This run uses the IHP SG13G2 PDK with a modified .lib file. The gates' delay, capacitance and power values were changed, so the results differ from those of the original IHP SG13G2. The other PDK files (.lef, .gds, wire RC) are unchanged.

## config.mk

```make
export PLATFORM = ihp-sg13g2
export DESIGN_NAME = uart_dump_responder
export DESIGN_NICKNAME = d
export VERILOG_FILES = /design/src/rtl/uart_proto_pkg.sv /design/src/rtl/uart_dump_responder.sv
export SDC_FILE = /design/constraint.sdc
export NUM_CORES = 1
export LEC_CHECK = 0
export ABC_AREA = 1
export BUFFER_PORTS_ARGS = -buffer_cell sg13g2_buf_2
export CAP_MARGIN = 15
export CORE_UTILIZATION = 35
export CTS_CLUSTER_DIAMETER = 100
export DETAILED_ROUTE_END_ITERATION = 8
export GPL_TIMING_DRIVEN = 0
export LIB_FILES = /design/modified/sg13g2_stdcell_typ_1p20V_25C.lib
export PLACE_DENSITY = 0.59
export SYNTH_ARGS = -nofsm -noshare
export SYNTH_HDL_FRONTEND = slang
export SYNTH_SLANG_ARGS = --single-unit
```

## constraint.sdc

```tcl
create_clock -name clk -period 8.5 [get_ports clk]
set_clock_uncertainty 0.2 [all_clocks]
set_input_delay 1.275 -clock clk [delete_from_list [all_inputs] [get_ports clk]]
set_output_delay 1.275 -clock clk [all_outputs]
set_load 0.1 [all_outputs]
```

## src/rtl/uart_proto_pkg.sv

```systemverilog
// uart_proto_pkg
//   Protocol constants and the responder state encoding shared between the
//   device-side dump responder and the host-side model that talks to it.
//   READY_BYTE_DEF : prompt byte sent after reset and after every command
//   CMD_DUMP_DEF   : command byte that starts a memory dump
//   state_e        : responder state encoding
package uart_proto_pkg;

  localparam logic [7:0] READY_BYTE_DEF = 8'h2E;  // '.'
  localparam logic [7:0] CMD_DUMP_DEF   = 8'h44;  // 'D'

  typedef enum logic [2:0] {
    ST_PROMPT   = 3'd0,
    ST_IDLE     = 3'd1,
    ST_GET_ADDR = 3'd2,
    ST_GET_LEN  = 3'd3,
    ST_MEM_RD   = 3'd4,
    ST_SEND     = 3'd5,
    ST_TX_GAP   = 3'd6
  } state_e;

endpackage

```

## src/rtl/uart_dump_responder.sv

```systemverilog
// uart_dump_responder
//   Sends a prompt byte, then waits for a dump command followed by a 32-bit
//   start address and a 32-bit byte count (both little-endian). The requested
//   bytes are fetched one 32-bit word at a time and streamed out LSB first;
//   the prompt is sent again when the dump is finished.
//
// Ports
//   clk, rst_n           : clock; rst_n is a synchronous ACTIVE-HIGH reset
//   rx_data_ready/rx_data: byte from the UART receiver
//   rx_clear             : one-cycle pulse consuming the received byte
//   tx_busy              : UART transmitter busy
//   tx_start/tx_data     : one-cycle launch pulse and byte to transmit
//   mem_req/mem_addr     : word read request (held until mem_ack)
//   mem_ack/mem_rdata    : read completion and data
//   busy                 : high from the first address byte to end of dump
module uart_dump_responder
  import uart_proto_pkg::*;
#(
  parameter logic [7:0] READY_BYTE = READY_BYTE_DEF,
  parameter logic [7:0] CMD_DUMP   = CMD_DUMP_DEF
) (
  input  logic        clk,
  input  logic        rst_n,
  input  logic        rx_data_ready,
  input  logic [7:0]  rx_data,
  output logic        rx_clear,
  input  logic        tx_busy,
  output logic        tx_start,
  output logic [7:0]  tx_data,
  output logic        mem_req,
  output logic [31:0] mem_addr,
  input  logic        mem_ack,
  input  logic [31:0] mem_rdata,
  output logic        busy
);

  state_e      state_q, state_d;
  logic [1:0]  byte_cnt_q, byte_cnt_d;
  logic [31:2] addr_q, addr_d;          // low address bits are never stored
  logic [31:0] len_q, len_d;            // length while receiving, then bytes remaining
  logic [31:0] word_addr_q, word_addr_d;
  logic [31:0] rdata_q, rdata_d;
  logic [1:0]  idx_q, idx_d;
  logic        ret_idle_q, ret_idle_d;  // TX_GAP after the prompt returns to IDLE
  logic        tx_start_q, tx_start_d;
  logic [7:0]  tx_data_q, tx_data_d;
  logic        rx_clear_q, rx_clear_d;
  logic        mem_req_q, mem_req_d;
  logic        busy_q, busy_d;

  logic        rx_take;
  logic [31:0] len_full;

  // The receiver drops rx_data_ready on the edge that sees rx_clear, so the
  // byte is still flagged during the rx_clear cycle and must not be taken twice.
  assign rx_take  = rx_data_ready && !rx_clear_q;
  assign len_full = {rx_data, len_q[23:0]};

  always_comb begin
    state_d     = state_q;
    byte_cnt_d  = byte_cnt_q;
    addr_d      = addr_q;
    len_d       = len_q;
    word_addr_d = word_addr_q;
    rdata_d     = rdata_q;
    idx_d       = idx_q;
    ret_idle_d  = ret_idle_q;
    tx_start_d  = 1'b0;
    tx_data_d   = tx_data_q;
    rx_clear_d  = 1'b0;
    mem_req_d   = mem_req_q;
    busy_d      = busy_q;

    // Every received byte is consumed, whatever the state; only IDLE and
    // the GET states make use of it.
    if (rx_take) begin
      rx_clear_d = 1'b1;
    end

    case (state_q)
      ST_PROMPT: begin
        if (!tx_busy) begin
          tx_start_d = 1'b1;
          tx_data_d  = READY_BYTE;
          ret_idle_d = 1'b1;
          state_d    = ST_TX_GAP;
        end
      end

      ST_IDLE: begin
        if (rx_take && rx_data == CMD_DUMP) begin
          byte_cnt_d = 2'd0;
          state_d    = ST_GET_ADDR;
        end
      end

      ST_GET_ADDR: begin
        if (rx_take) begin
          busy_d = 1'b1;
          case (byte_cnt_q)
            2'd0:    addr_d[7:2]   = rx_data[7:2];
            2'd1:    addr_d[15:8]  = rx_data;
            2'd2:    addr_d[23:16] = rx_data;
            default: addr_d[31:24] = rx_data;
          endcase
          byte_cnt_d = byte_cnt_q + 2'd1;
          if (byte_cnt_q == 2'd3) begin
            state_d = ST_GET_LEN;
          end
        end
      end

      ST_GET_LEN: begin
        if (rx_take) begin
          byte_cnt_d = byte_cnt_q + 2'd1;
          if (byte_cnt_q != 2'd3) begin
            len_d[{byte_cnt_q, 3'b000} +: 8] = rx_data;
          end else begin
            len_d = len_full;
            if (len_full == 32'd0) begin
              busy_d  = 1'b0;
              state_d = ST_PROMPT;
            end else begin
              word_addr_d = {addr_q, 2'b00};
              mem_req_d   = 1'b1;
              state_d     = ST_MEM_RD;
            end
          end
        end
      end

      ST_MEM_RD: begin
        if (mem_ack) begin
          rdata_d   = mem_rdata;
          mem_req_d = 1'b0;
          idx_d     = 2'd0;
          state_d   = ST_SEND;
        end
      end

      ST_SEND: begin
        if (!tx_busy) begin
          tx_start_d = 1'b1;
          tx_data_d  = rdata_q[{idx_q, 3'b000} +: 8];
          len_d      = len_q - 32'd1;
          state_d    = ST_TX_GAP;
        end
      end

      ST_TX_GAP: begin
        // One cycle for the transmitter to raise tx_busy after tx_start.
        if (ret_idle_q) begin
          ret_idle_d = 1'b0;
          state_d    = ST_IDLE;
        end else if (len_q == 32'd0) begin
          busy_d  = 1'b0;
          state_d = ST_PROMPT;
        end else if (idx_q == 2'd3) begin
          word_addr_d = word_addr_q + 32'd4;  // wraps modulo 2^32
          mem_req_d   = 1'b1;
          state_d     = ST_MEM_RD;
        end else begin
          idx_d   = idx_q + 2'd1;
          state_d = ST_SEND;
        end
      end

      default: begin
        state_d = ST_PROMPT;
      end
    endcase
  end

  always_ff @(posedge clk) begin
    if (rst_n) begin
      state_q     <= ST_PROMPT;
      byte_cnt_q  <= 2'd0;
      addr_q      <= '0;
      len_q       <= '0;
      word_addr_q <= '0;
      rdata_q     <= '0;
      idx_q       <= 2'd0;
      ret_idle_q  <= 1'b0;
      tx_start_q  <= 1'b0;
      tx_data_q   <= 8'd0;
      rx_clear_q  <= 1'b0;
      mem_req_q   <= 1'b0;
      busy_q      <= 1'b0;
    end else begin
      state_q     <= state_d;
      byte_cnt_q  <= byte_cnt_d;
      addr_q      <= addr_d;
      len_q       <= len_d;
      word_addr_q <= word_addr_d;
      rdata_q     <= rdata_d;
      idx_q       <= idx_d;
      ret_idle_q  <= ret_idle_d;
      tx_start_q  <= tx_start_d;
      tx_data_q   <= tx_data_d;
      rx_clear_q  <= rx_clear_d;
      mem_req_q   <= mem_req_d;
      busy_q      <= busy_d;
    end
  end

  assign rx_clear = rx_clear_q;
  assign tx_start = tx_start_q;
  assign tx_data  = tx_data_q;
  assign mem_req  = mem_req_q;
  assign mem_addr = word_addr_q;
  assign busy     = busy_q;

endmodule

```

## ihp-sg13g2_excerpts/config.mk

```make
# Some lines of ihp-sg13g2/config.mk
# A value set with ?= is a default, which the design's own settings replace.
export DONT_USE_CELLS += \
sg13g2_lgcp_1 \
sg13g2_sighold \
sg13g2_slgcp_1 \
sg13g2_dfrbp_2
export CORE_MARGIN ?= 17.5
export PLACE_DENSITY ?= 0.65
export MIN_ROUTING_LAYER    ?= Metal2
export MAX_ROUTING_LAYER    ?= Metal5
```

## ihp-sg13g2_excerpts/tech.lef

```lef
# Some lines of ihp-sg13g2/lef/sg13g2_tech.lef
LAYER Metal1
  TYPE ROUTING ;
  DIRECTION HORIZONTAL ;
  PITCH 0.42 ;
  WIDTH 0.16 ;
END Metal1
LAYER Metal2
  TYPE ROUTING ;
  DIRECTION VERTICAL ;
  PITCH 0.48 ;
  WIDTH 0.20 ;
END Metal2
LAYER Metal3
  TYPE ROUTING ;
  DIRECTION HORIZONTAL ;
  PITCH 0.42 ;
  WIDTH 0.20 ;
END Metal3
LAYER Metal4
  TYPE ROUTING ;
  DIRECTION VERTICAL ;
  PITCH 0.48 ;
  WIDTH 0.20 ;
END Metal4
LAYER Metal5
  TYPE ROUTING ;
  DIRECTION HORIZONTAL ;
  PITCH 0.42 ;
  WIDTH 0.20 ;
END Metal5
# Some lines of ihp-sg13g2/lef/sg13g2_stdcell.lef
SITE CoreSite
  CLASS CORE ;
  SIZE 0.48 BY 3.78 ;
END CoreSite
```

## ihp-sg13g2_excerpts/setRC.tcl

```tcl
# Some lines of ihp-sg13g2/setRC.tcl
# kohm/um and pF/um, for estimates until the routed wires are extracted.
set_layer_rc -layer Metal2 -resistance 2.53519E-03 -capacitance 1.69121E-04
set_layer_rc -layer Metal3 -resistance 1.54329E-03 -capacitance 1.82832E-04
set_layer_rc -layer Metal4 -resistance 6.31424E-04 -capacitance 1.66454E-04
set_layer_rc -layer Metal5 -resistance 6.84051E-04 -capacitance 8.57431E-05
set_wire_rc -signal -resistance 2.07259E-03 -capacitance 1.73072E-04
set_wire_rc -clock -resistance 2.48603E-03 -capacitance 1.44812E-04
```

## ihp-sg13g2_excerpts/modified/cells.lib

```liberty
/* modified .lib: these are not the original PDK's values */
/* Excerpt of the modified library that the flow read. Cells: for some kinds of gate, the type with
   the most total area after synthesis of the first run. It also covers part of the worst setup path
   after synthesis of the first run. Delay tables are given for some arcs of that path, cut to the
   rows and columns near its slews and loads. Further tables are examples, with their first few
   index points only. Everything else is left out. */
/* /design/modified/sg13g2_stdcell_typ_1p20V_25C.lib (modified) */
library (sg13g2_stdcell_typ_1p20V_25C) {
  delay_model : table_lookup;
  capacitive_load_unit (1,pf);
  leakage_power_unit : "1pW";
  time_unit : "1ns";
  voltage_unit : "1V";
  input_threshold_pct_fall : 50;
  input_threshold_pct_rise : 50;
  nom_voltage : 1.2;
  output_threshold_pct_fall : 50;
  output_threshold_pct_rise : 50;
  slew_lower_threshold_pct_fall : 20;
  slew_lower_threshold_pct_rise : 20;
  slew_upper_threshold_pct_fall : 80;
  slew_upper_threshold_pct_rise : 80;
  power_lut_template (POWER_7x7ds1) {
    variable_1 : input_transition_time;
    variable_2 : total_output_net_capacitance;
  }
  lu_table_template (TIMING_DELAY_7x7ds1) {
    variable_1 : input_net_transition;
    variable_2 : total_output_net_capacitance;
  }
  power_lut_template (passive_POWER_7x1ds1) {
    variable_1 : input_transition_time;
  }
  cell (sg13g2_a21oi_1) {
    area : 9.072;
    cell_leakage_power : 248.415;
    pin (Y) {
      direction : "output";
      function : "!((A1*A2)+B1)";
      timing () {
        related_pin : "A1";
        timing_sense : negative_unate;
        timing_type : combinational;
        cell_rise (TIMING_DELAY_7x7ds1) {
          index_1 ("0.0186, 0.0966, 0.174");
          index_2 ("0.001, 0.0234");
          values ( \
            "0.0647361, 0.24661", \
            "0.100254, 0.291404", \
            "0.119697, 0.329064" \
          );
        }
      }
      internal_power () {
        related_pin : "B1";
        rise_power (POWER_7x7ds1) {
          index_1 ("0.0186, 0.0966, 0.174");
          index_2 ("0.001, 0.0234, 0.039");
          values ( \
            "0.00182997, 0.00219508, 0.0021614", \
            "0.00178146, 0.00199201, 0.0020312", \
            "0.00190712, 0.00192954, 0.0019781" \
          );
        }
      }
    }
    pin (A1) {
      direction : "input";
      capacitance : 0.00298378;
    }
    pin (A2) {
      direction : "input";
      capacitance : 0.003019;
    }
    pin (B1) {
      direction : "input";
      capacitance : 0.00284951;
    }
  }
  cell (sg13g2_and2_1) {
    area : 9.072;
    cell_leakage_power : 309.623;
    pin (X) {
      direction : "output";
      function : "(A*B)";
      timing () {
        related_pin : "A";
        timing_sense : positive_unate;
        timing_type : combinational;
        cell_rise (TIMING_DELAY_7x7ds1) {
          index_1 ("0.0186, 0.0966, 0.174");
          index_2 ("0.001, 0.0234, 0.039");
          values ( \
            "0.0987833, 0.201272, 0.26639", \
            "0.146746, 0.250685, 0.315689", \
            "0.17822, 0.283391, 0.348732" \
          );
        }
      }
    }
    pin (A) {
      direction : "input";
      capacitance : 0.00205947;
    }
    pin (B) {
      direction : "input";
      capacitance : 0.00205426;
    }
  }
  cell (sg13g2_buf_1) {
    area : 7.2576;
    cell_leakage_power : 249.316;
    pin (X) {
      direction : "output";
      function : "A";
      timing () {
        related_pin : "A";
        timing_sense : positive_unate;
        timing_type : combinational;
        cell_rise (TIMING_DELAY_7x7ds1) {
          index_1 ("0.0186, 0.0966, 0.174");
          index_2 ("0.001, 0.0234, 0.039");
          values ( \
            "0.0472159, 0.109549, 0.150946", \
            "0.0788256, 0.141767, 0.183231", \
            "0.0985986, 0.16224, 0.203626" \
          );
        }
      }
    }
    pin (A) {
      direction : "input";
      capacitance : 0.00239919;
    }
  }
  cell (sg13g2_dfrbpq_1) {
    area : 48.9888;
    cell_leakage_power : 648.355;
    pin (Q) {
      direction : "output";
      function : "IQ";
      timing () {
        related_pin : "CLK";
        timing_sense : non_unate;
        timing_type : rising_edge;
        cell_rise (TIMING_DELAY_7x7ds1) {
          index_1 ("0.0186, 0.0966");
          index_2 ("0.0648, 0.108, 0.18");
          values ( \
            "0.52195, 0.70724, 1.01596", \
            "0.580701, 0.766114, 1.07504" \
          );
        }
      }
    }
    pin (CLK) {
      direction : "input";
      capacitance : 0.00282507;
      internal_power () {
        rise_power (passive_POWER_7x1ds1) {
          index_1 ("0.0186, 0.0966");
          values ( \
            "0.0108259, 0.0104473" \
          );
        }
      }
    }
    pin (D) {
      direction : "input";
      capacitance : 0.00144801;
    }
    pin (RESET_B) {
      direction : "input";
      capacitance : 0.00518839;
    }
    ff (IQ,IQN) {
      clear : "RESET_B'";
      clocked_on : "CLK";
      next_state : "D";
    }
  }
  cell (sg13g2_inv_1) {
    area : 5.4432;
    cell_leakage_power : 124.116;
    pin (Y) {
      direction : "output";
      function : "!(A)";
      timing () {
        related_pin : "A";
        timing_sense : negative_unate;
        timing_type : combinational;
        cell_rise (TIMING_DELAY_7x7ds1) {
          index_1 ("0.0186, 0.0966");
          index_2 ("0.001, 0.0234");
          values ( \
            "0.0353713, 0.146023", \
            "0.0685134, 0.219092" \
          );
        }
      }
    }
    pin (A) {
      direction : "input";
      capacitance : 0.00318287;
    }
  }
  cell (sg13g2_nand2_1) {
    area : 7.2576;
    cell_leakage_power : 179.553;
    pin (Y) {
      direction : "output";
      function : "!(A*B)";
    }
    pin (A) {
      direction : "input";
      capacitance : 0.00239532;
    }
    pin (B) {
      direction : "input";
      capacitance : 0.00247184;
    }
  }
  cell (sg13g2_nand2_2) {
    area : 10.8864;
    pin (Y) {
      direction : "output";
      function : "!(A*B)";
      timing () {
        related_pin : "A";
        timing_sense : negative_unate;
        timing_type : combinational;
        cell_fall (TIMING_DELAY_7x7ds1) {
          index_1 ("0.0186, 0.0966, 0.174");
          index_2 ("0.001, 0.0468");
          values ( \
            "0.0352539, 0.163178", \
            "0.0618035, 0.215754", \
            "0.0767834, 0.261421" \
          );
        }
      }
    }
    pin (A) {
      direction : "input";
      capacitance : 0.00464104;
    }
    pin (B) {
      direction : "input";
      capacitance : 0.0047419;
    }
  }
  cell (sg13g2_nand2b_2) {
    area : 14.5152;
    pin (Y) {
      direction : "output";
      function : "!(!A_N*B)";
      timing () {
        related_pin : "B";
        timing_sense : negative_unate;
        timing_type : combinational;
        cell_rise (TIMING_DELAY_7x7ds1) {
          index_1 ("0.0186, 0.0966");
          index_2 ("0.001, 0.0468");
          values ( \
            "0.0257092, 0.109867", \
            "0.0491062, 0.164125" \
          );
        }
      }
    }
    pin (A_N) {
      direction : "input";
      capacitance : 0.00182573;
    }
    pin (B) {
      direction : "input";
      capacitance : 0.004661;
    }
  }
  cell (sg13g2_nand4_1) {
    area : 10.8864;
    pin (Y) {
      direction : "output";
      function : "!(A*B*C*D)";
      timing () {
        related_pin : "A";
        timing_sense : negative_unate;
        timing_type : combinational;
        cell_fall (TIMING_DELAY_7x7ds1) {
          index_1 ("0.0966, 0.174, 0.3294");
          index_2 ("0.001, 0.0234, 0.039");
          values ( \
            "0.10577, 0.342266, 0.498431", \
            "0.129163, 0.384486, 0.541633", \
            "0.162643, 0.460786, 0.625752" \
          );
        }
      }
    }
    pin (A) {
      direction : "input";
      capacitance : 0.00238295;
    }
    pin (B) {
      direction : "input";
      capacitance : 0.00249858;
    }
    pin (C) {
      direction : "input";
      capacitance : 0.00251413;
    }
    pin (D) {
      direction : "input";
      capacitance : 0.00248945;
    }
  }
  cell (sg13g2_nor2_1) {
    area : 7.2576;
    cell_leakage_power : 94.5328;
    pin (Y) {
      direction : "output";
      function : "!(A+B)";
    }
    pin (A) {
      direction : "input";
      capacitance : 0.00243254;
    }
    pin (B) {
      direction : "input";
      capacitance : 0.00233525;
    }
  }
  cell (sg13g2_nor2_2) {
    area : 10.8864;
    pin (Y) {
      direction : "output";
      function : "!(A+B)";
      timing () {
        related_pin : "B";
        timing_sense : negative_unate;
        timing_type : combinational;
        cell_rise (TIMING_DELAY_7x7ds1) {
          index_1 ("0.174, 0.3294");
          index_2 ("0.001, 0.0234");
          values ( \
            "0.0925975, 0.240803", \
            "0.114421, 0.305446" \
          );
        }
      }
    }
    pin (A) {
      direction : "input";
      capacitance : 0.00464266;
    }
    pin (B) {
      direction : "input";
      capacitance : 0.00448346;
    }
  }
  cell (sg13g2_nor2b_1) {
    area : 9.072;
    pin (Y) {
      direction : "output";
      function : "!(A+!B_N)";
      timing () {
        related_pin : "B_N";
        timing_sense : positive_unate;
        timing_type : combinational;
        cell_rise (TIMING_DELAY_7x7ds1) {
          index_1 ("0.0186, 0.0966, 0.174");
          index_2 ("0.001, 0.0234");
          values ( \
            "0.107117, 0.302767", \
            "0.157089, 0.353108", \
            "0.189214, 0.385502" \
          );
        }
      }
    }
    pin (A) {
      direction : "input";
      capacitance : 0.00233878;
    }
    pin (B_N) {
      direction : "input";
      capacitance : 0.00181274;
    }
  }
  cell (sg13g2_nor3_2) {
    area : 16.3296;
    pin (Y) {
      direction : "output";
      function : "!(A+B+C)";
      timing () {
        related_pin : "C";
        timing_sense : negative_unate;
        timing_type : combinational;
        cell_rise (TIMING_DELAY_7x7ds1) {
          index_1 ("0.174, 0.3294, 0.6408");
          index_2 ("0.001, 0.0468");
          values ( \
            "0.124849, 0.467038", \
            "0.154048, 0.555484", \
            "0.196245, 0.700163" \
          );
        }
      }
    }
    pin (A) {
      direction : "input";
      capacitance : 0.00460775;
    }
    pin (B) {
      direction : "input";
      capacitance : 0.00460144;
    }
    pin (C) {
      direction : "input";
      capacitance : 0.00445748;
    }
  }
  cell (sg13g2_o21ai_1) {
    area : 9.072;
    cell_leakage_power : 202.624;
    pin (Y) {
      direction : "output";
      function : "!((A1+A2)*B1)";
      timing () {
        related_pin : "A1";
        timing_sense : negative_unate;
        timing_type : combinational;
        cell_rise (TIMING_DELAY_7x7ds1) {
          index_1 ("0.0186, 0.0966, 0.174");
          index_2 ("0.001, 0.0234");
          values ( \
            "0.0802098, 0.268352", \
            "0.114418, 0.307238", \
            "0.136661, 0.340518" \
          );
        }
      }
      internal_power () {
        related_pin : "B1";
        rise_power (POWER_7x7ds1) {
          index_1 ("0.0186, 0.0966");
          index_2 ("0.001, 0.0234, 0.039");
          values ( \
            "0.00144996, 0.00188966, 0.00188313", \
            "0.00131865, 0.00168758, 0.00172094" \
          );
        }
      }
    }
    pin (A1) {
      direction : "input";
      capacitance : 0.0034727;
    }
    pin (A2) {
      direction : "input";
      capacitance : 0.00344082;
    }
    pin (B1) {
      direction : "input";
      capacitance : 0.00330592;
    }
  }
  cell (sg13g2_or3_1) {
    area : 12.7008;
    cell_leakage_power : 140.211;
    pin (X) {
      direction : "output";
      function : "(A+B+C)";
      timing () {
        related_pin : "A";
        timing_sense : positive_unate;
        timing_type : combinational;
        cell_rise (TIMING_DELAY_7x7ds1) {
          index_1 ("0.0186, 0.0966");
          index_2 ("0.001, 0.0234");
          values ( \
            "0.0806955, 0.165246", \
            "0.131802, 0.216846" \
          );
        }
      }
    }
    pin (A) {
      direction : "input";
      capacitance : 0.00249046;
    }
    pin (B) {
      direction : "input";
      capacitance : 0.00242652;
    }
    pin (C) {
      direction : "input";
      capacitance : 0.00230696;
    }
  }
  cell (sg13g2_tiehi) {
    area : 7.2576;
    cell_leakage_power : 123.681;
    pin (L_HI) {
      direction : "output";
      function : "1";
    }
  }
  cell (sg13g2_xnor2_1) {
    area : 14.5152;
    cell_leakage_power : 336.947;
    pin (Y) {
      direction : "output";
      function : "!(A^B)";
      timing () {
        related_pin : "A";
        timing_sense : non_unate;
        timing_type : combinational;
        cell_rise (TIMING_DELAY_7x7ds1) {
          index_1 ("0.0186, 0.0966, 0.174");
          index_2 ("0.001, 0.0234, 0.039");
          values ( \
            "0.083226, 0.285215, 0.422811", \
            "0.125365, 0.334432, 0.472585", \
            "0.151542, 0.376942, 0.516288" \
          );
        }
      }
    }
    pin (A) {
      direction : "input";
      capacitance : 0.0047223;
    }
    pin (B) {
      direction : "input";
      capacitance : 0.00427418;
    }
  }
}
```

# results with the modified .lib
After elaboration in Yosys (flattened, before gate mapping):

Index checks and enable logic that the tools add are counted.

* $add $sub $neg: 5
* multiply operators: 0
* divide/modulo/power cells: 0
* $lt $le $gt $ge: 0
* equality and inequality tests: 30
* shift operators: 3
* muxes and demuxes: 54
* bitwise logic cells: 2
* reductions and logical operators: 34

Operators with widths (count)
* 32-bit two-way mux: 9
* 32-bit one-hot mux with 2 select lines: 2
* 32-bit zero test: 2
* 2-bit inequality test (second input constant): 18
* 32-bit by 3-bit adder with 32-bit output (second input constant): 1
* 32-bit bitwise mux: 1
* 8-bit by 7-bit variable shift with 32-bit output (first input constant): 1
* 32-bit by 6-bit indexed part select with 8-bit output: 1
* 8-bit by 7-bit indexed part select with 32-bit output: 1
* 32-bit by 1-bit subtractor with 32-bit output (second input constant): 1
* 3-bit two-way mux: 10
* 3-bit AND reduction: 7
* 7-bit AND reduction: 3
* 3-bit one-hot mux with 6 select lines: 1
* 1-bit two-way mux: 17
* 8-bit two-way mux: 2
* 8-bit one-hot mux with 2 select lines: 1
* 2-bit two-way mux: 6
* 2-bit nonzero test: 6
* 3-bit equality test (second input constant): 3
* 8-bit by 7-bit equality test with 1-bit output (second input constant): 1
* 2-bit one-hot mux with 2 select lines: 2
* 8-bit AND reduction: 1
* 5-bit negator with 7-bit output: 1
* other kinds (19): 30

* bits in registers: 146
* bits in latches: 0
* memory bits (writable): 0
* ROM bits: 0
* bits of input ports: 45
* output and inout port bits: 44
* logic and storage cells: 145
* memories: 0

Depth between registers and ports, before layout:

Gate-level depths: netlist of the first run.

* depth in word-level cells: 6
* mapped depth: 20

Worst setup path before layout of the first run:

No wires, ideal clock.

* path kind: register to register
* start point: register word_addr_q[2] (netlist: mem_addr[2])
* end point: register word_addr_q[28] (netlist: mem_addr[28])
* library setup time: 0.196 ns
* data arrival time: 3.708 ns
* data required time: 8.104 ns
* path slack: 4.396 ns
* stages on the path, launching flop included: 18
* clock period less this slack: 4.104 ns
* cells stage by stage: dfrbpq_1 > nand3_1 > nor2b_2 > nand4_1 > nor2b_2 > nand4_1 > nor2b_2 > nand4_1 > nor2b_2 > nand4_1 > nor3_2 > nand4_1 > nor2_2 > nand2_2 > nand2_1 > nand2_1 > nand2b_2 > nor2b_1

* cells in the longest elaborated chain, start to end: 5

Ends and longest elaborated chain
* start: declaration: line uart_dump_responder.sv:41 `logic [31:0] word_addr_q, word_addr_d;`
* start signal: assignment: line uart_dump_responder.sv:194 `word_addr_q <= word_addr_d;`
* 32-bit by 3-bit adder with 32-bit output: line uart_dump_responder.sv:159 `word_addr_d = word_addr_q + 32'd4;`
* 32-bit two-way mux: line uart_dump_responder.sv:158 `end else if (idx_q == 2'd3) begin`
* 32-bit two-way mux: line uart_dump_responder.sv:155 `end else if (len_q == 32'd0) begin`
* 32-bit two-way mux: line uart_dump_responder.sv:152 `if (ret_idle_q) begin`
* 32-bit one-hot mux with 2 select lines: line uart_dump_responder.sv:80 `case (state_q)`

Every way passes these cells. The select of a mux whose other input is x is not followed.
A chain may end at the register's enable or synchronous reset.

Final worst setup path of the first run:

* start point: register len_q[0]
* end point: register word_addr_q[5] (netlist: mem_addr[5])

* cells in the longest elaborated chain, start to end: 3
* elaborated cells on any way between the ends: 5
* classes of those cells: eq/ne (2); reduce/logical (3)

Ends and longest elaborated chain
* start: declaration: line uart_dump_responder.sv:40 `logic [31:0] len_q, len_d;`
* start signal: assignment: line uart_dump_responder.sv:193 `len_q <= len_d;`
* 32-bit zero test, on equally long branches: line uart_dump_responder.sv:155, uart_dump_responder.sv:120
* 2-bit inequality test (no line)
* 7-bit AND reduction (no line) (*)

Every way passes the cells marked *; elsewhere a longest branch is shown, timed or not.

Use of the excerpt's cells after synthesis of the first run:

Instances and area
* dfrbpq_1: count 144, area of all instances 7054.4 sq um
* o21ai_1: count 164, area of all instances 1487.8 sq um
* a21oi_1: count 151, area of all instances 1369.9 sq um
* inv_1: count 135, area of all instances 734.8 sq um
* nand2_1: count 101, area of all instances 733.0 sq um
* nor2_1: count 73, area of all instances 529.8 sq um
* buf_1: count 52, area of all instances 377.4 sq um
* xnor2_1: count 12, area of all instances 174.2 sq um
* nand4_1: count 15, area of all instances 163.3 sq um
* nor2b_1: count 7, area of all instances 63.5 sq um
* nor2_2: count 5, area of all instances 54.4 sq um
* and2_1: count 3, area of all instances 27.2 sq um
* nand2_2: count 2, area of all instances 21.8 sq um
* nor3_2: count 1, area of all instances 16.3 sq um
* nand2b_2: count 1, area of all instances 14.5 sq um
* or3_1: count 1, area of all instances 12.7 sq um
* tiehi: count 1, area of all instances 7.3 sq um
* types not in the excerpt (19): count 130, area of all instances 1583.7 sq um
* all cells: count 998, area of all instances 14426.0 sq um

Slew, load and delay along the worst setup path after synthesis of the first run:

No wires, ideal clock.

* path kind: register to register
* launch clock arrival: 0.0000 ns

Arcs
* dfrbpq_1: pins CLK to Q, edges rise to rise, input transition 0.0000 ns, fanout 6, load 0.1169 pF, cell delay 0.7315 ns, arrival at the output 0.7315 ns
* nand3_1: pins A to Y, edges rise to fall, input transition 0.7412 ns, fanout 3, load 0.0118 pF, cell delay 0.3563 ns, arrival at the output 1.0878 ns
* nor2b_2: pins A to Y, edges fall to rise, input transition 0.2926 ns, fanout 3, load 0.0092 pF, cell delay 0.1638 ns, arrival at the output 1.2516 ns
* nand4_1: pins A to Y, edges rise to fall, input transition 0.1432 ns, fanout 2, load 0.0087 pF, cell delay 0.2047 ns, arrival at the output 1.4563 ns
* nor2b_2: pins A to Y, edges fall to rise, input transition 0.2779 ns, fanout 3, load 0.0092 pF, cell delay 0.1607 ns, arrival at the output 1.6170 ns
* nand4_1: pins A to Y, edges rise to fall, input transition 0.1403 ns, fanout 3, load 0.0100 pF, cell delay 0.2177 ns, arrival at the output 1.8347 ns
* nor2b_2: pins A to Y, edges fall to rise, input transition 0.2949 ns, fanout 4, load 0.0096 pF, cell delay 0.1670 ns, arrival at the output 2.0018 ns
* nand4_1: pins A to Y, edges rise to fall, input transition 0.1461 ns, fanout 3, load 0.0100 pF, cell delay 0.2200 ns, arrival at the output 2.2218 ns
* nor2b_2: pins A to Y, edges fall to rise, input transition 0.2925 ns, fanout 4, load 0.0096 pF, cell delay 0.1665 ns, arrival at the output 2.3883 ns
* nand4_1: pins A to Y, edges rise to fall, input transition 0.1456 ns, fanout 4, load 0.0134 pF, cell delay 0.2587 ns, arrival at the output 2.6470 ns
* nor3_2: pins C to Y, edges fall to rise, input transition 0.3387 ns, fanout 4, load 0.0093 pF, cell delay 0.2284 ns, arrival at the output 2.8754 ns
* nand4_1: pins A to Y, edges rise to fall, input transition 0.2053 ns, fanout 3, load 0.0091 pF, cell delay 0.2318 ns, arrival at the output 3.1072 ns
* nor2_2: pins B to Y, edges fall to rise, input transition 0.2838 ns, fanout 3, load 0.0110 pF, cell delay 0.1874 ns, arrival at the output 3.2946 ns
* nand2_2: pins A to Y, edges rise to fall, input transition 0.1586 ns, fanout 2, load 0.0047 pF, cell delay 0.0883 ns, arrival at the output 3.3829 ns
* nand2_1: pins A to Y, edges fall to rise, input transition 0.1313 ns, fanout 1, load 0.0026 pF, cell delay 0.0700 ns, arrival at the output 3.4529 ns
* nand2_1: pins B to Y, edges rise to fall, input transition 0.0546 ns, fanout 1, load 0.0046 pF, cell delay 0.0790 ns, arrival at the output 3.5320 ns
* nand2b_2: pins B to Y, edges fall to rise, input transition 0.0544 ns, fanout 1, load 0.0018 pF, cell delay 0.0382 ns, arrival at the output 3.5702 ns
* nor2b_1: pins B_N to Y, edges rise to rise, input transition 0.0601 ns, fanout 1, load 0.0014 pF, cell delay 0.1375 ns, arrival at the output 3.7077 ns

* data arrival time: 3.7077 ns
* data required time: 8.1038 ns
* path slack: 4.3961 ns

# results with the modified .lib
==> tab_implementation.tex, run 1 <==
\begin{tabular}{lr}
\hline
Metric & Value \\
\hline
\multicolumn{2}{l}{\textbf{Timing}} \\
\quad Accumulated negative setup slack & 0 ps \\
\quad Slew at the pin with the worst max-slew slack & 422 ps \\
\quad Setup-violating endpoint count in the final report & 0 \\
\quad Max-fanout violation count & 1 \\
\quad Setup repair after global routing missed its margin & no \\
\quad Slew margin rel. & 0.832 \\
\quad Setup slack of the critical path after layout & 3530 ps \\
\quad Final period demand of the worst path & 4970 ps \\
\quad Hold Violations, Final & 0 \\
\quad Share of the clock period used by the worst path after layout & 0.585 \\
\quad Highest attainable clock frequency & 201 MHz \\
\quad Final number of max-transition violations & 0 \\
\multicolumn{2}{l}{\textbf{Setup path}} \\
\quad Launching point of the worst reg2reg path & len\_q[0]\$\_SDFFE\_PP0P\_ \\
\quad Worst Path Class, Setup & reg -> reg \\
\quad Element type at the critical path end & flop \\
\quad Kind of launch point of the worst setup path & flop \\
\quad Worst path required time & 8450 ps \\
\quad Worst Path Max Fanout & 8 \\
\quad Worst-case register-to-register setup slack & 3530 ps \\
\quad Arrival @ worst endpoint & 4930 ps \\
\quad Number of cell instances on the worst register-to-register path & 22 \\
\quad RR Endpoint & mem\_addr[5]\$\_SDFFE\_PP0P\_ \\
\multicolumn{2}{l}{\textbf{Placement}} \\
\quad Placed wire-length estimate & 26,800 um \\
\quad Worst setup timing slack at the placement stage & 3550 ps \\
\quad Count of buffers from port buffering & 85 \\
\quad Routability congestion estimate & 0.538 \\
\multicolumn{2}{l}{\textbf{Layout}} \\
\quad Diodes inserted & 0 \\
\quad Most used cells in the layout excluding fill and tap cells & 164 x sg13g2\_o21ai\_1, 151 x sg13g2\_a21oi\_1, 144 x sg13g2\_dfrbpq\_1, 144 x sg13g2\_tiehi, 135 x sg13g2\_inv\_1 \\
\quad NumNets Final & approximately 1,400 \\
\quad Leading cell type in the layout, fill and taps excluded & sg13g2\_o21ai\_1 \\
\quad Synth-to-Final Area Change & 26.7\% \\
\quad Share of final-layout standard cells stronger than drive strength 1 & 0.139 \\
\multicolumn{2}{l}{\textbf{Synthesis}} \\
\quad Distinct cell type count of the synthesized netlist & 36 \\
\quad Ys Warns & 1 \\
\quad Cell type contributing the most total cell area after synthesis & sg13g2\_dfrbpq\_1 \\
\quad Cell Area, Synth & 14,400 sq um \\
\quad Top cells by area in the synthesized netlist & sg13g2\_dfrbpq\_1 49\%, sg13g2\_o21ai\_1 10\%, sg13g2\_a21oi\_1 9.5\%, sg13g2\_inv\_1 5.1\%, sg13g2\_nand2\_1 5.1\% \\
\quad Leading register cell type out of synthesis & sg13g2\_dfrbpq\_1 \\
\quad Cell count after synthesis & 998 \\
\quad Fraction of synthesized cell area taken by the top area cell type & 0.489 \\
\quad Post-synthesis sequential element count & 144 \\
\quad Synth Area per Inst & 14.5 sq um \\
\quad Fraction of the yosys area taken by sequential cells & 0.489 \\
\multicolumn{2}{l}{\textbf{GRT}} \\
\quad GRT Util Overall & 0.0788 \\
\quad Global-route wire length before repair & $\sim$52,000 um \\
\quad Sum of overflow across all layers after global routing & 0 \\
\quad Antenna violations before repair & 0 \\
\quad Number of global-route vias before repair & 7,598 \\
\quad Pin count of the biggest net entering global routing & 17 \\
\multicolumn{2}{l}{\textbf{Clock network}} \\
\quad Hold-fix buffer count after cts & 0 \\
\quad Post-CTS Setup Repair Bufs & 0 \\
\quad Clock latency on the worst-skew pair & 360 ps \\
\quad Root Buffer & sg13g2\_buf\_8 \\
\quad Number of buffers created by CTS & approximately 50 \\
\quad CTS Sinks & 144 \\
\quad Clock slew at the register clock pins of the worst setup and hold paths & 30 ps \\
\quad TritonCTS clock tree & done \\
\quad Maximum root-to-sink buffer count & 3 \\
\quad CTS H-tree depth & 5 \\
\quad Post-cts sizing count & 0 \\
\multicolumn{2}{l}{\textbf{Drt}} \\
\quad Initial DRC count & 394 \\
\quad DR pass1 iterations & 4 \\
\quad Routed length on Metal2 & 17,500 um \\
\quad DRC violation count after routing & 0 \\
\quad Number of vias after detailed routing & 7,508 \\
\quad Detail-routed net length per standard cell & 25.0 um \\
\quad Metal4 wirelength from detailed routing & 1010 um \\
\quad Final WL & 33,700 um \\
\quad Ratio of routed vias to standard cells & 5.58 \\
\quad Metal3 Wirelength & 15,200 um \\
\quad Antenna viol nets, final & 0 \\
\multicolumn{2}{l}{\textbf{Outcome}} \\
\quad Run status & complete, but fails checks \\
\quad Violations in the final reports & fanout limit \\
\multicolumn{2}{l}{\textbf{Min path}} \\
\quad Cell count of the worst hold path & 2 \\
\quad Path category of the worst min-delay check & reg -> reg \\
\quad Startpoint of the lowest-slack hold path & rdata\_q[13]\$\_SDFFE\_PP0P\_ \\
\quad Hold path endpoint & rdata\_q[13]\$\_SDFFE\_PP0P\_ \\
\multicolumn{2}{l}{\textbf{Floorplan}} \\
\quad Count of standard-cell rows & 53 \\
\quad Core outline area & just over 40,000 sq um \\
\quad Area of the die & roughly 57,000 sq um \\
\quad Die height & 238 um \\
\quad X dimension of the die & 238 um \\
\quad Ports placed on the boundary & 89 \\
\quad Tapcell Cnt & 0 \\
\quad Effective utilization at floorplan & 0.355 \\
\multicolumn{2}{l}{\textbf{Pwr}} \\
\quad Power per standard cell area & 118 nW/um\^{}2 \\
\quad Leakage power of the design & between 3000 and 4000 nW \\
\quad Peak supply drop & 2.33 mV \\
\quad Pwr Total & 2.16 mW \\
\multicolumn{2}{l}{\textbf{Job}} \\
\quad Total of max-cap violations & 0 \\
\hline
\end{tabular}
[final cells by class]
cell class                      count  area, sq um
Buffer                             63          597
Inverter                          136          769
Tie cell                          146         1060
Sequential cell                   144         7050
Timing Repair Buffer              139         1160
Clock buffer                       65         1650
Multi-Input combinational cell    653         5990
Fill cell                        2563        22300
[state kept, by name, summed over array words and instances (netlist names)]
name	count
ret_idle_q	1
tx_start	1
rx_clear	1
len_q	32
tx_data	8
mem_addr	30
byte_cnt_q	2
state_q	3
rdata_q	32
idx_q	2
mem_req	1
busy	1
addr_q	30
[metal layers]
metal | vias up | track usage | part of all wire
Metal5 | - | 0 | 0
Metal4 | 0 | 0 | 0.030
Metal3 | 148 | 0.128 | 0.45
Metal2 | 3356 | 0.194 | 0.52
Metal1 | 4004 | - | -
[worst max-delay path, cell delays in order (launching register included)]
cell and delay, ps:
sg13g2_dfrbpq_1 300, sg13g2_nor2_2 150, sg13g2_nand4_1 250, sg13g2_nor2_2 170, sg13g2_nand4_1 210, sg13g2_nor2_2 190, sg13g2_nand4_1 280, sg13g2_nor2b_2 200
sg13g2_nand4_1 160, sg13g2_buf_4 120, sg13g2_nor2b_2 140, sg13g2_nand4_1 270, sg13g2_nor2b_2 240, sg13g2_nand4_1 440, sg13g2_nand3_1 190, sg13g2_buf_8 110
sg13g2_buf_1 300, sg13g2_inv_16 140, sg13g2_buf_16 100, sg13g2_buf_1 180, sg13g2_buf_8 120, sg13g2_buf_1 170, sg13g2_a21oi_2 130
[worst max path at each step]
stage                                        start  depth (start not counted)                         to
after CTS                    len_q[0]$_SDFFE_PP0P_                         22   mem_addr[5]$_SDFFE_PP0P_
after detailed placement     len_q[0]$_SDFFE_PP0P_                         22  mem_addr[10]$_SDFFE_PP0P_
final                        len_q[0]$_SDFFE_PP0P_                         22   mem_addr[5]$_SDFFE_PP0P_
after global placement       len_q[0]$_SDFFE_PP0P_                         19   mem_addr[4]$_SDFFE_PP0P_
after global routing         len_q[0]$_SDFFE_PP0P_                         22  mem_addr[10]$_SDFFE_PP0P_
after floorplan           mem_addr[2]$_SDFFE_PP0P_                         17  mem_addr[28]$_SDFFE_PP0P_
[cells in the mapped netlist (2+ instances only)]
library cell	instances
sg13g2_buf_2	3
sg13g2_nand3_1	26
sg13g2_buf_1	52
sg13g2_nand2_2	2
sg13g2_nand4_1	15
sg13g2_a21oi_2	7
sg13g2_nor2_1	73
sg13g2_nand2_1	101
sg13g2_nand2b_1	16
sg13g2_dfrbpq_1	144
sg13g2_nor2b_2	9
sg13g2_inv_1	135
sg13g2_xnor2_1	12
sg13g2_nor2b_1	7
sg13g2_a21o_1	3
sg13g2_nor2_2	5
sg13g2_xor2_1	3
sg13g2_buf_4	2
sg13g2_a22oi_1	8
sg13g2_a21oi_1	151
sg13g2_and3_1	2
sg13g2_buf_8	5
sg13g2_and2_1	3
sg13g2_a221oi_1	25
sg13g2_o21ai_1	164
sg13g2_nor3_1	15
[power by group]
part | switching (mW) | internal [mW]
combinational | 0.420 | 0.112
sequential | 0.0424 | 1.03
clock | 0.259 | 0.297
[through the flow]
step,instances,utilization,hold slack (ps),area (sq um)
finish,1346,0.451,272,18300
global route,1346,0.451,302,18300
CTS,1346,0.451,274,18300
detailed placement,1281,0.410,260,16600
global placement,1227,0.400,254,16200
floorplan,1142,-,230,15500
[kinds of logic (layout without fill, tap and decap cells)]
group	count (synthesis)	count (layout)	synth area share
other cells	2	146	0.00101
buf+inv	199	403	0.0947
simple gates	280	280	0.161
compound gates	358	358	0.239
flops	144	144	0.489
xor+xnor	15	15	0.0151
No activity file was read; power rests on OpenSTA's default activity.
==> run 2: changes to the inputs <==
- clock period: 8.5 -> 5.19 ns (I/O delays scaled with it)
# results with the modified .lib
==> run 2 against run 1 <==
  * The flow still finishes with violations (fanout limit)
  * Combinational power rose by 64%
  * Die area is the same
  * Via count increased by 0.25%
  * Worst setup slack got worse by 3000 ps
  * Sequential share of layout area barely moved
  * Fmax rose by 6.2%
  * Sequential power grew 64%
  * First-iteration DRC count up 1.5%
  * Register-to-register slack lost 3000 ps
  * Critical path depth rose by 1
  * Global-route usage stayed put
  * Critical path type unchanged
  * Largest cell class unchanged
==> tab_implementation.tex, run 2 (synthesis gave the netlist of run 1 again) <==
\begin{tabular}{lr}
\hline
Metric & Value \\
\hline
\multicolumn{2}{l}{\textbf{Clock network}} \\
\quad Clock slew at the register clock pins of the worst setup and hold paths & 30 ps (about the same) \\
\quad TritonCTS clock tree & done (unchanged) \\
\quad CTS Sinks & 144 (unchanged) \\
\quad Hold-fix buffer count after cts & 0 (unchanged) \\
\quad Number of buffers created by CTS & 49 (unchanged) \\
\quad CTS H-tree depth & 5 (unchanged) \\
\quad Maximum root-to-sink buffer count & 3 (unchanged) \\
\quad Root Buffer & sg13g2\_buf\_8 (unchanged) \\
\quad Clock latency on the worst-skew pair & 360 ps (about the same) \\
\multicolumn{2}{l}{\textbf{Layout}} \\
\quad Flip-flop and latch area & 7050 sq um (unchanged) \\
\quad Footprint of the multi-input gates & 5990 sq um (unchanged) \\
\quad Most used cells in the layout excluding fill and tap cells & 164 x sg13g2\_o21ai\_1, 151 x sg13g2\_a21oi\_1, 144 x sg13g2\_dfrbpq\_1, 144 x sg13g2\_tiehi, 135 x sg13g2\_inv\_1 (unchanged) \\
\quad NumNets Final & 1,379 (was 1,377) \\
\quad Diodes inserted & 0 (unchanged) \\
\quad Share of final-layout standard cells stronger than drive strength 1 & 0.139 (about the same) \\
\quad Filler instances & 2,562 (was 2,563) \\
\quad Synth-to-Final Area Change & 26.8\% (was 26.7\%) \\
\quad Registers with the most flip-flops & len\_q x32, rdata\_q x32 (unchanged) \\
\quad Leading cell type in the layout, fill and taps excluded & sg13g2\_o21ai\_1 (unchanged) \\
\multicolumn{2}{l}{\textbf{Min path}} \\
\quad Path category of the worst min-delay check & reg -> reg (unchanged) \\
\multicolumn{2}{l}{\textbf{Timing}} \\
\quad Worst-case hold slack & 272 ps (about the same) \\
\quad Slew at the pin with the worst max-slew slack & 426 ps (was 422 ps) \\
\quad Max-fanout violation count & 1 (unchanged) \\
\quad Final period demand of the worst path & 4680 ps (was 4970 ps) \\
\quad Setup repair after global routing missed its margin & no (unchanged) \\
\quad Highest attainable clock frequency & 213 MHz (was 201 MHz) \\
\quad Setup-violating endpoint count in the final report & 0 (unchanged) \\
\quad Accumulated negative setup slack & 0 ps (unchanged) \\
\quad Final number of max-transition violations & 0 (unchanged) \\
\quad Share of the clock period used by the worst path after layout & 0.902 (was 0.585) \\
\quad Slew margin rel. & 0.830 (was 0.832) \\
\quad Hold Violations, Final & 0 (unchanged) \\
\multicolumn{2}{l}{\textbf{GRT}} \\
\quad GRT Util Overall & 0.0788 (unchanged) \\
\quad Antenna violations before repair & 0 (unchanged) \\
\quad Global-route wire length before repair & 51,800 um (unchanged) \\
\quad Pin count of the biggest net entering global routing & 17 (unchanged) \\
\quad Sum of overflow across all layers after global routing & 0 (unchanged) \\
\quad Number of global-route vias before repair & 7,598 (unchanged) \\
\multicolumn{2}{l}{\textbf{Setup path}} \\
\quad Arrival @ worst endpoint & 4640 ps (was 4930 ps) \\
\quad Slowest cell delay on critical path & 300 ps (was 440 ps) \\
\quad Highest-delay cell along the critical path & sg13g2\_dfrbpq\_1 (was sg13g2\_nand4\_1) \\
\quad Kind of launch point of the worst setup path & flop (unchanged) \\
\quad Cell family contributing the most delay on the critical path & simple AND/OR/NAND/NOR gates (unchanged) \\
\quad Number of buffer and inverter stages on the critical path & 9 (was 8) \\
\quad Critical-path cell list & nor2\_2 -> nand4\_1 -> nor2\_2 -> nand4\_1 -> nor2\_2 -> nand4\_1 -> nor2b\_2 -> nand4\_1 -> buf\_4 -> nor2b\_2 -> nand4\_1 -> nor2b\_2 -> nand4\_1 -> buf\_1 -> nand3\_1 -> buf\_8 -> buf\_1 -> inv\_16 -> buf\_16 -> buf\_1 -> buf\_8 -> buf\_1 -> a21oi\_2 (was nor2\_2 -> nand4\_1 -> nor2\_2 -> nand4\_1 -> nor2\_2 -> nand4\_1 -> nor2b\_2 -> nand4\_1 -> buf\_4 -> nor2b\_2 -> nand4\_1 -> nor2b\_2 -> nand4\_1 -> nand3\_1 -> buf\_8 -> buf\_1 -> inv\_16 -> buf\_16 -> buf\_1 -> buf\_8 -> buf\_1 -> a21oi\_2) \\
\quad Most common cell on crit path & sg13g2\_nand4\_1 (unchanged) \\
\quad Worst path required time & 5140 ps (was 8450 ps) \\
\quad Element type at the critical path end & flop (unchanged) \\
\quad Worst Path Max Fanout & 8 (unchanged) \\
\quad Worst Path Class, Setup & reg -> reg (unchanged) \\
\multicolumn{2}{l}{\textbf{Outcome}} \\
\quad Run status & complete, but fails checks (unchanged) \\
\quad Violations in the final reports & fanout limit (unchanged) \\
\multicolumn{2}{l}{\textbf{Drt}} \\
\quad DRC violation count after routing & 0 (unchanged) \\
\quad Metal4 wirelength from detailed routing & 1030 um (was 1010 um) \\
\quad Final WL & 33,700 um (about the same) \\
\quad Initial DRC count & 400 (was 394) \\
\quad Detail-routed net length per standard cell & 25.0 um (about the same) \\
\quad Ratio of routed vias to standard cells & 5.58 (about the same) \\
\quad Antenna viol nets, final & 0 (unchanged) \\
\quad DR pass1 iterations & 4 (unchanged) \\
\quad Number of vias after detailed routing & 7,527 (was 7,508) \\
\quad Metal3 Wirelength & 15,100 um (was 15,200 um) \\
\quad Routed length on Metal2 & 17,500 um (about the same) \\
\multicolumn{2}{l}{\textbf{Floorplan}} \\
\quad Count of standard-cell rows & 53 (unchanged) \\
\quad Die height & 238 um (unchanged) \\
\quad Area of the die & 56,700 sq um (unchanged) \\
\quad X dimension of the die & 238 um (unchanged) \\
\quad Tapcell Cnt & 0 (unchanged) \\
\quad Effective utilization at floorplan & 0.355 (unchanged) \\
\quad Core outline area & 40,600 sq um (unchanged) \\
\quad Ports placed on the boundary & 89 (unchanged) \\
\multicolumn{2}{l}{\textbf{Placement}} \\
\quad Placed wire-length estimate & 26,800 um (unchanged) \\
\quad Routability congestion estimate & 0.538 (unchanged) \\
\quad Count of buffers from port buffering & 85 (unchanged) \\
\multicolumn{2}{l}{\textbf{Pwr}} \\
\quad Power per standard cell area & 193 nW/um\^{}2 (was 118 nW/um\^{}2) \\
\quad Peak supply drop & 3.83 mV (was 2.33 mV) \\
\quad Leakage power of the design & 3070 nW (about the same) \\
\multicolumn{2}{l}{\textbf{Job}} \\
\quad Total of max-cap violations & 0 (unchanged) \\
\hline
\end{tabular}
[run 2: final timing paths]
kind | startpoint | cells past startpoint | slack, ps | endpoint
max | len_q[0]$_SDFFE_PP0P_ | 23 | 510 | mem_addr[5]$_SDFFE_PP0P_
min | rdata_q[13]$_SDFFE_PP0P_ | 2 | 270 | rdata_q[13]$_SDFFE_PP0P_
max reg2reg | len_q[0]$_SDFFE_PP0P_ | 23 | 510 | mem_addr[5]$_SDFFE_PP0P_
min reg2reg | rdata_q[13]$_SDFFE_PP0P_ | 2 | 270 | rdata_q[13]$_SDFFE_PP0P_
[run 2: report_power, final]
part / total [mW] / switching [mW] / internal (mW)
logic: 0.871 / 0.687 / 0.183
clock network: 0.913 / 0.425 / 0.486
registers: 1.75 / 0.0695 / 1.68
total: 3.53 / 1.18 / 2.35
[run 2: final cells by class]
cell class              count  share of cell area
repair buffers            141              0.0644
plain buffers              63              0.0326
tie cells                 146              0.0579
inverters                 136              0.0420
clock buffers              65              0.0901
multi-input cells         653               0.327
flip-flops and latches    144               0.386
[run 2: layer usage]
layer | global-route usage | share of wire | up-vias
Metal1 | - | - | 4007
Metal4 | 0 | 0.030 | 0
Metal2 | 0.194 | 0.52 | 3369
Metal5 | 0 | 0 | -
Metal3 | 0.128 | 0.45 | 151
[run 2: through the flow]
| step | std cells | util | worst slack, ps | area (sq um) | power (mW) |
|---|---|---|---|---|---|
| 3_3_place_gp | 1227 | 0.400 | 1050 | 16200 | 2.60 |
| 5_1_grt | 1348 | 0.451 | 46.8 | 18300 | 3.71 |
| 6_report | 1348 | 0.451 | 506 | 18300 | 3.53 |
| 2_1_floorplan | 1142 | - | 1090 | 15500 | 2.39 |
| 3_5_place_dp | 1281 | 0.410 | 236 | 16600 | 2.63 |
| 4_1_cts | 1346 | 0.451 | 217 | 18300 | 3.55 |
[run 2: what timing repair did]
| item | CTS | global route |
|---|---|---|
| endpoints found under the setup margin | 0 | 21 |
| setup buffers | 0 | 2 |
| resized for setup | 0 | 0 |
| hold endpoints to repair | 0 | 0 |
[run 2: tightest hold or removal path: stages, from the launching register on]
cell and delay, ps:
sg13g2_dfrbpq_1 270, sg13g2_inv_1 70, sg13g2_a21oi_1 80
==> run 3: changes to the inputs <==
- CORE_MARGIN: default -> 35
# results with the modified .lib
==> run 3 against run 2 <==
  * The flow still finishes with violations (fanout limit)
  * Worst hold slack worse by 4.8 ps
  * Via count grew 0.62%
  * Global-route usage decreased by 1.5 points
  * Sequential cell count is the same
  * Total power grew 0.33%
  * Non-clock buffer count stayed put
  * Clock power about the same
  * Register-to-register slack better by 40 ps
  * Count of clock-buffer cells in the layout unchanged
  * Critical path type unchanged
  * Critical endpoint is now mem_addr[8]$_SDFFE_PP0P_
  * Largest cell class unchanged
  * Largest power group unchanged
==> tab_implementation.tex, run 3 (synthesis gave the netlist of run 1 again) <==
\begin{tabular}{lr}
\hline
Metric & Value \\
\hline
\multicolumn{2}{l}{\textbf{GRT}} \\
\quad Global-route wire length before repair & 54,100 um (was 51,800 um) \\
\quad Antenna violations before repair & 0 (unchanged) \\
\quad GRT Util Overall & 0.0636 (was 0.0788) \\
\quad Pin count of the biggest net entering global routing & 17 (unchanged) \\
\quad Number of global-route vias before repair & 7,759 (was 7,598) \\
\quad Sum of overflow across all layers after global routing & 0 (unchanged) \\
\multicolumn{2}{l}{\textbf{Floorplan}} \\
\quad Core outline area & 39,800 sq um (was 40,600 sq um) \\
\quad Effective utilization at floorplan & 0.362 (was 0.355) \\
\quad Ports placed on the boundary & 89 (unchanged) \\
\quad Count of standard-cell rows & 52 (was 53) \\
\quad Die height & 273 um (was 238 um) \\
\quad X dimension of the die & 273 um (was 238 um) \\
\quad Tapcell Cnt & 0 (unchanged) \\
\quad Area of the die & 74,500 sq um (was 56,700 sq um) \\
\multicolumn{2}{l}{\textbf{Clock network}} \\
\quad TritonCTS clock tree & done (unchanged) \\
\quad Maximum root-to-sink buffer count & 3 (unchanged) \\
\quad Root Buffer & sg13g2\_buf\_8 (unchanged) \\
\quad Number of buffers created by CTS & 49 (unchanged) \\
\quad Clock latency on the worst-skew pair & 360 ps (about the same) \\
\quad Clock slew at the register clock pins of the worst setup and hold paths & 30 ps (about the same) \\
\quad CTS Sinks & 144 (unchanged) \\
\quad Hold-fix buffer count after cts & 0 (unchanged) \\
\quad CTS H-tree depth & 5 (unchanged) \\
\multicolumn{2}{l}{\textbf{Drt}} \\
\quad Antenna viol nets, final & 0 (unchanged) \\
\quad Number of vias after detailed routing & 7,574 (was 7,527) \\
\quad Ratio of routed vias to standard cells & 5.62 (was 5.58) \\
\quad DRC violation count after routing & 0 (unchanged) \\
\quad Initial DRC count & 312 (was 400) \\
\quad Detail-routed net length per standard cell & 26.5 um (was 25.0 um) \\
\quad Final WL & 35,800 um (was 33,700 um) \\
\quad DR pass1 iterations & 4 (unchanged) \\
\multicolumn{2}{l}{\textbf{Timing}} \\
\quad Share of the clock period used by the worst path after layout & 0.894 (was 0.902) \\
\quad Slew margin rel. & 0.811 (was 0.830) \\
\quad Setup slack of the critical path after layout & 548 ps (was 506 ps) \\
\quad Final period demand of the worst path & 4640 ps (was 4680 ps) \\
\quad Setup repair after global routing missed its margin & no (unchanged) \\
\quad Setup-violating endpoint count in the final report & 0 (unchanged) \\
\quad Accumulated negative setup slack & 0 ps (unchanged) \\
\quad Worst-case hold slack & 267 ps (was 272 ps) \\
\quad Slew at the pin with the worst max-slew slack & 474 ps (was 426 ps) \\
\quad Final number of max-transition violations & 0 (unchanged) \\
\quad Highest attainable clock frequency & 215 MHz (was 213 MHz) \\
\quad Max-fanout violation count & 1 (unchanged) \\
\quad Hold Violations, Final & 0 (unchanged) \\
\multicolumn{2}{l}{\textbf{Layout}} \\
\quad Most used cells in the layout excluding fill and tap cells & 164 x sg13g2\_o21ai\_1, 151 x sg13g2\_a21oi\_1, 144 x sg13g2\_dfrbpq\_1, 144 x sg13g2\_tiehi, 135 x sg13g2\_inv\_1 (unchanged) \\
\quad Leading cell type in the layout, fill and taps excluded & sg13g2\_o21ai\_1 (unchanged) \\
\quad Synth-to-Final Area Change & 26.9\% (was 26.8\%) \\
\quad NumNets Final & 1,379 (unchanged) \\
\quad Share of final-layout standard cells stronger than drive strength 1 & 0.141 (was 0.139) \\
\quad Final Non-Filler Cells & 1,348 (unchanged) \\
\quad Registers with the most flip-flops & len\_q x32, rdata\_q x32 (unchanged) \\
\quad Diodes inserted & 0 (unchanged) \\
\multicolumn{2}{l}{\textbf{Min path}} \\
\quad Path category of the worst min-delay check & reg -> reg (unchanged) \\
\multicolumn{2}{l}{\textbf{Pwr}} \\
\quad Pwr Total & 3.55 mW (was 3.53 mW) \\
\quad Power per standard cell area & 194 nW/um\^{}2 (was 193 nW/um\^{}2) \\
\quad Peak supply drop & 3.46 mV (was 3.83 mV) \\
\quad Leakage power of the design & 2960 nW (was 3070 nW) \\
\multicolumn{2}{l}{\textbf{Placement}} \\
\quad Count of buffers from port buffering & 85 (unchanged) \\
\quad Cell count after placement & 1,281 (unchanged) \\
\quad Routability congestion estimate & 0.509 (was 0.538) \\
\quad Placed wire-length estimate & 28,700 um (was 26,800 um) \\
\quad Worst setup timing slack at the placement stage & 115 ps (was 236 ps) \\
\multicolumn{2}{l}{\textbf{Setup path}} \\
\quad Worst path required time & 5140 ps (about the same) \\
\quad Arrival @ worst endpoint & 4590 ps (was 4640 ps) \\
\quad Cell family contributing the most delay on the critical path & simple AND/OR/NAND/NOR gates (unchanged) \\
\quad Worst-case register-to-register setup slack & 550 ps (was 510 ps) \\
\quad Kind of launch point of the worst setup path & flop (unchanged) \\
\quad Worst Path Class, Setup & reg -> reg (unchanged) \\
\quad Slowest cell delay on critical path & 310 ps (was 300 ps) \\
\quad Critical-path cell list & nor2\_2 -> nand4\_1 -> nor2\_2 -> nand4\_1 -> nor2\_2 -> nand4\_1 -> nor2b\_2 -> nand4\_1 -> buf\_4 -> nor2b\_2 -> nand4\_1 -> nor2b\_2 -> nand4\_1 -> buf\_2 -> nand3\_1 -> buf\_8 -> buf\_2 -> inv\_16 -> buf\_16 -> buf\_1 -> buf\_8 -> buf\_1 -> a21oi\_1 (was nor2\_2 -> nand4\_1 -> nor2\_2 -> nand4\_1 -> nor2\_2 -> nand4\_1 -> nor2b\_2 -> nand4\_1 -> buf\_4 -> nor2b\_2 -> nand4\_1 -> nor2b\_2 -> nand4\_1 -> buf\_1 -> nand3\_1 -> buf\_8 -> buf\_1 -> inv\_16 -> buf\_16 -> buf\_1 -> buf\_8 -> buf\_1 -> a21oi\_2) \\
\quad Number of buffer and inverter stages on the critical path & 9 (unchanged) \\
\quad Most common cell on crit path & sg13g2\_nand4\_1 (unchanged) \\
\quad Highest-delay cell along the critical path & sg13g2\_dfrbpq\_1 (unchanged) \\
\quad Worst Path Max Fanout & 8 (unchanged) \\
\quad Element type at the critical path end & flop (unchanged) \\
\multicolumn{2}{l}{\textbf{Outcome}} \\
\quad Run status & complete, but fails checks (unchanged) \\
\quad Violations in the final reports & fanout limit (unchanged) \\
\multicolumn{2}{l}{\textbf{Job}} \\
\quad Total of max-cap violations & 0 (unchanged) \\
\hline
\end{tabular}
[run 3: what timing repair did]
action                                  4_1_cts  5_1_grt
setup buffers                                 0        2
endpoints found under the setup margin        0       23
resized for setup                             0        2
[run 3: metrics by stage]
| stage | utilization | area (sq um) |
|---|---|---|
| 2_1_floorplan | - | 15500 |
| 3_3_place_gp | 0.408 | 16200 |
| 3_5_place_dp | 0.418 | 16600 |
| 4_1_cts | 0.459 | 18300 |
| 5_1_grt | 0.460 | 18300 |
| 6_report | 0.460 | 18300 |
[run 3: worst min-delay path, cell delays in order, from the launching register on]
cell	delay, ps
sg13g2_dfrbpq_1	270
sg13g2_inv_1	70
sg13g2_a21oi_1	80
[run 3: worst paths after layout]
path,start,end,cells after the start
min,rdata_q[24]$_SDFFE_PP0P_,rdata_q[24]$_SDFFE_PP0P_,2
max,len_q[0]$_SDFFE_PP0P_,mem_addr[8]$_SDFFE_PP0P_,23
max reg2reg,len_q[0]$_SDFFE_PP0P_,mem_addr[8]$_SDFFE_PP0P_,23
min reg2reg,rdata_q[24]$_SDFFE_PP0P_,rdata_q[24]$_SDFFE_PP0P_,2
[run 3: cell type report]
cell class              count  area [sq um]
repair buffers            141          1180
flip-flops and latches    144          7050
clock buffers              65          1650
tie cells                 146          1060
multi-input cells         653          5990
plain buffers              63           597
inverters                 136           769
fillers                  2499         21500
[run 3: power by group]
part           total [mW]  internal [mW]  switching [mW]
Sequential           1.75           1.68          0.0697
Combinational       0.879          0.184           0.695
Clock               0.916          0.486           0.428
Total                3.55           2.35            1.19
[run 3: per-layer routing]
layer   wire [um]  share of wire  GRT usage
Metal2      18400           0.51      0.153
Metal3      16400           0.46      0.106
Metal4        962          0.027   0.000748
Metal5         34        0.00095          0
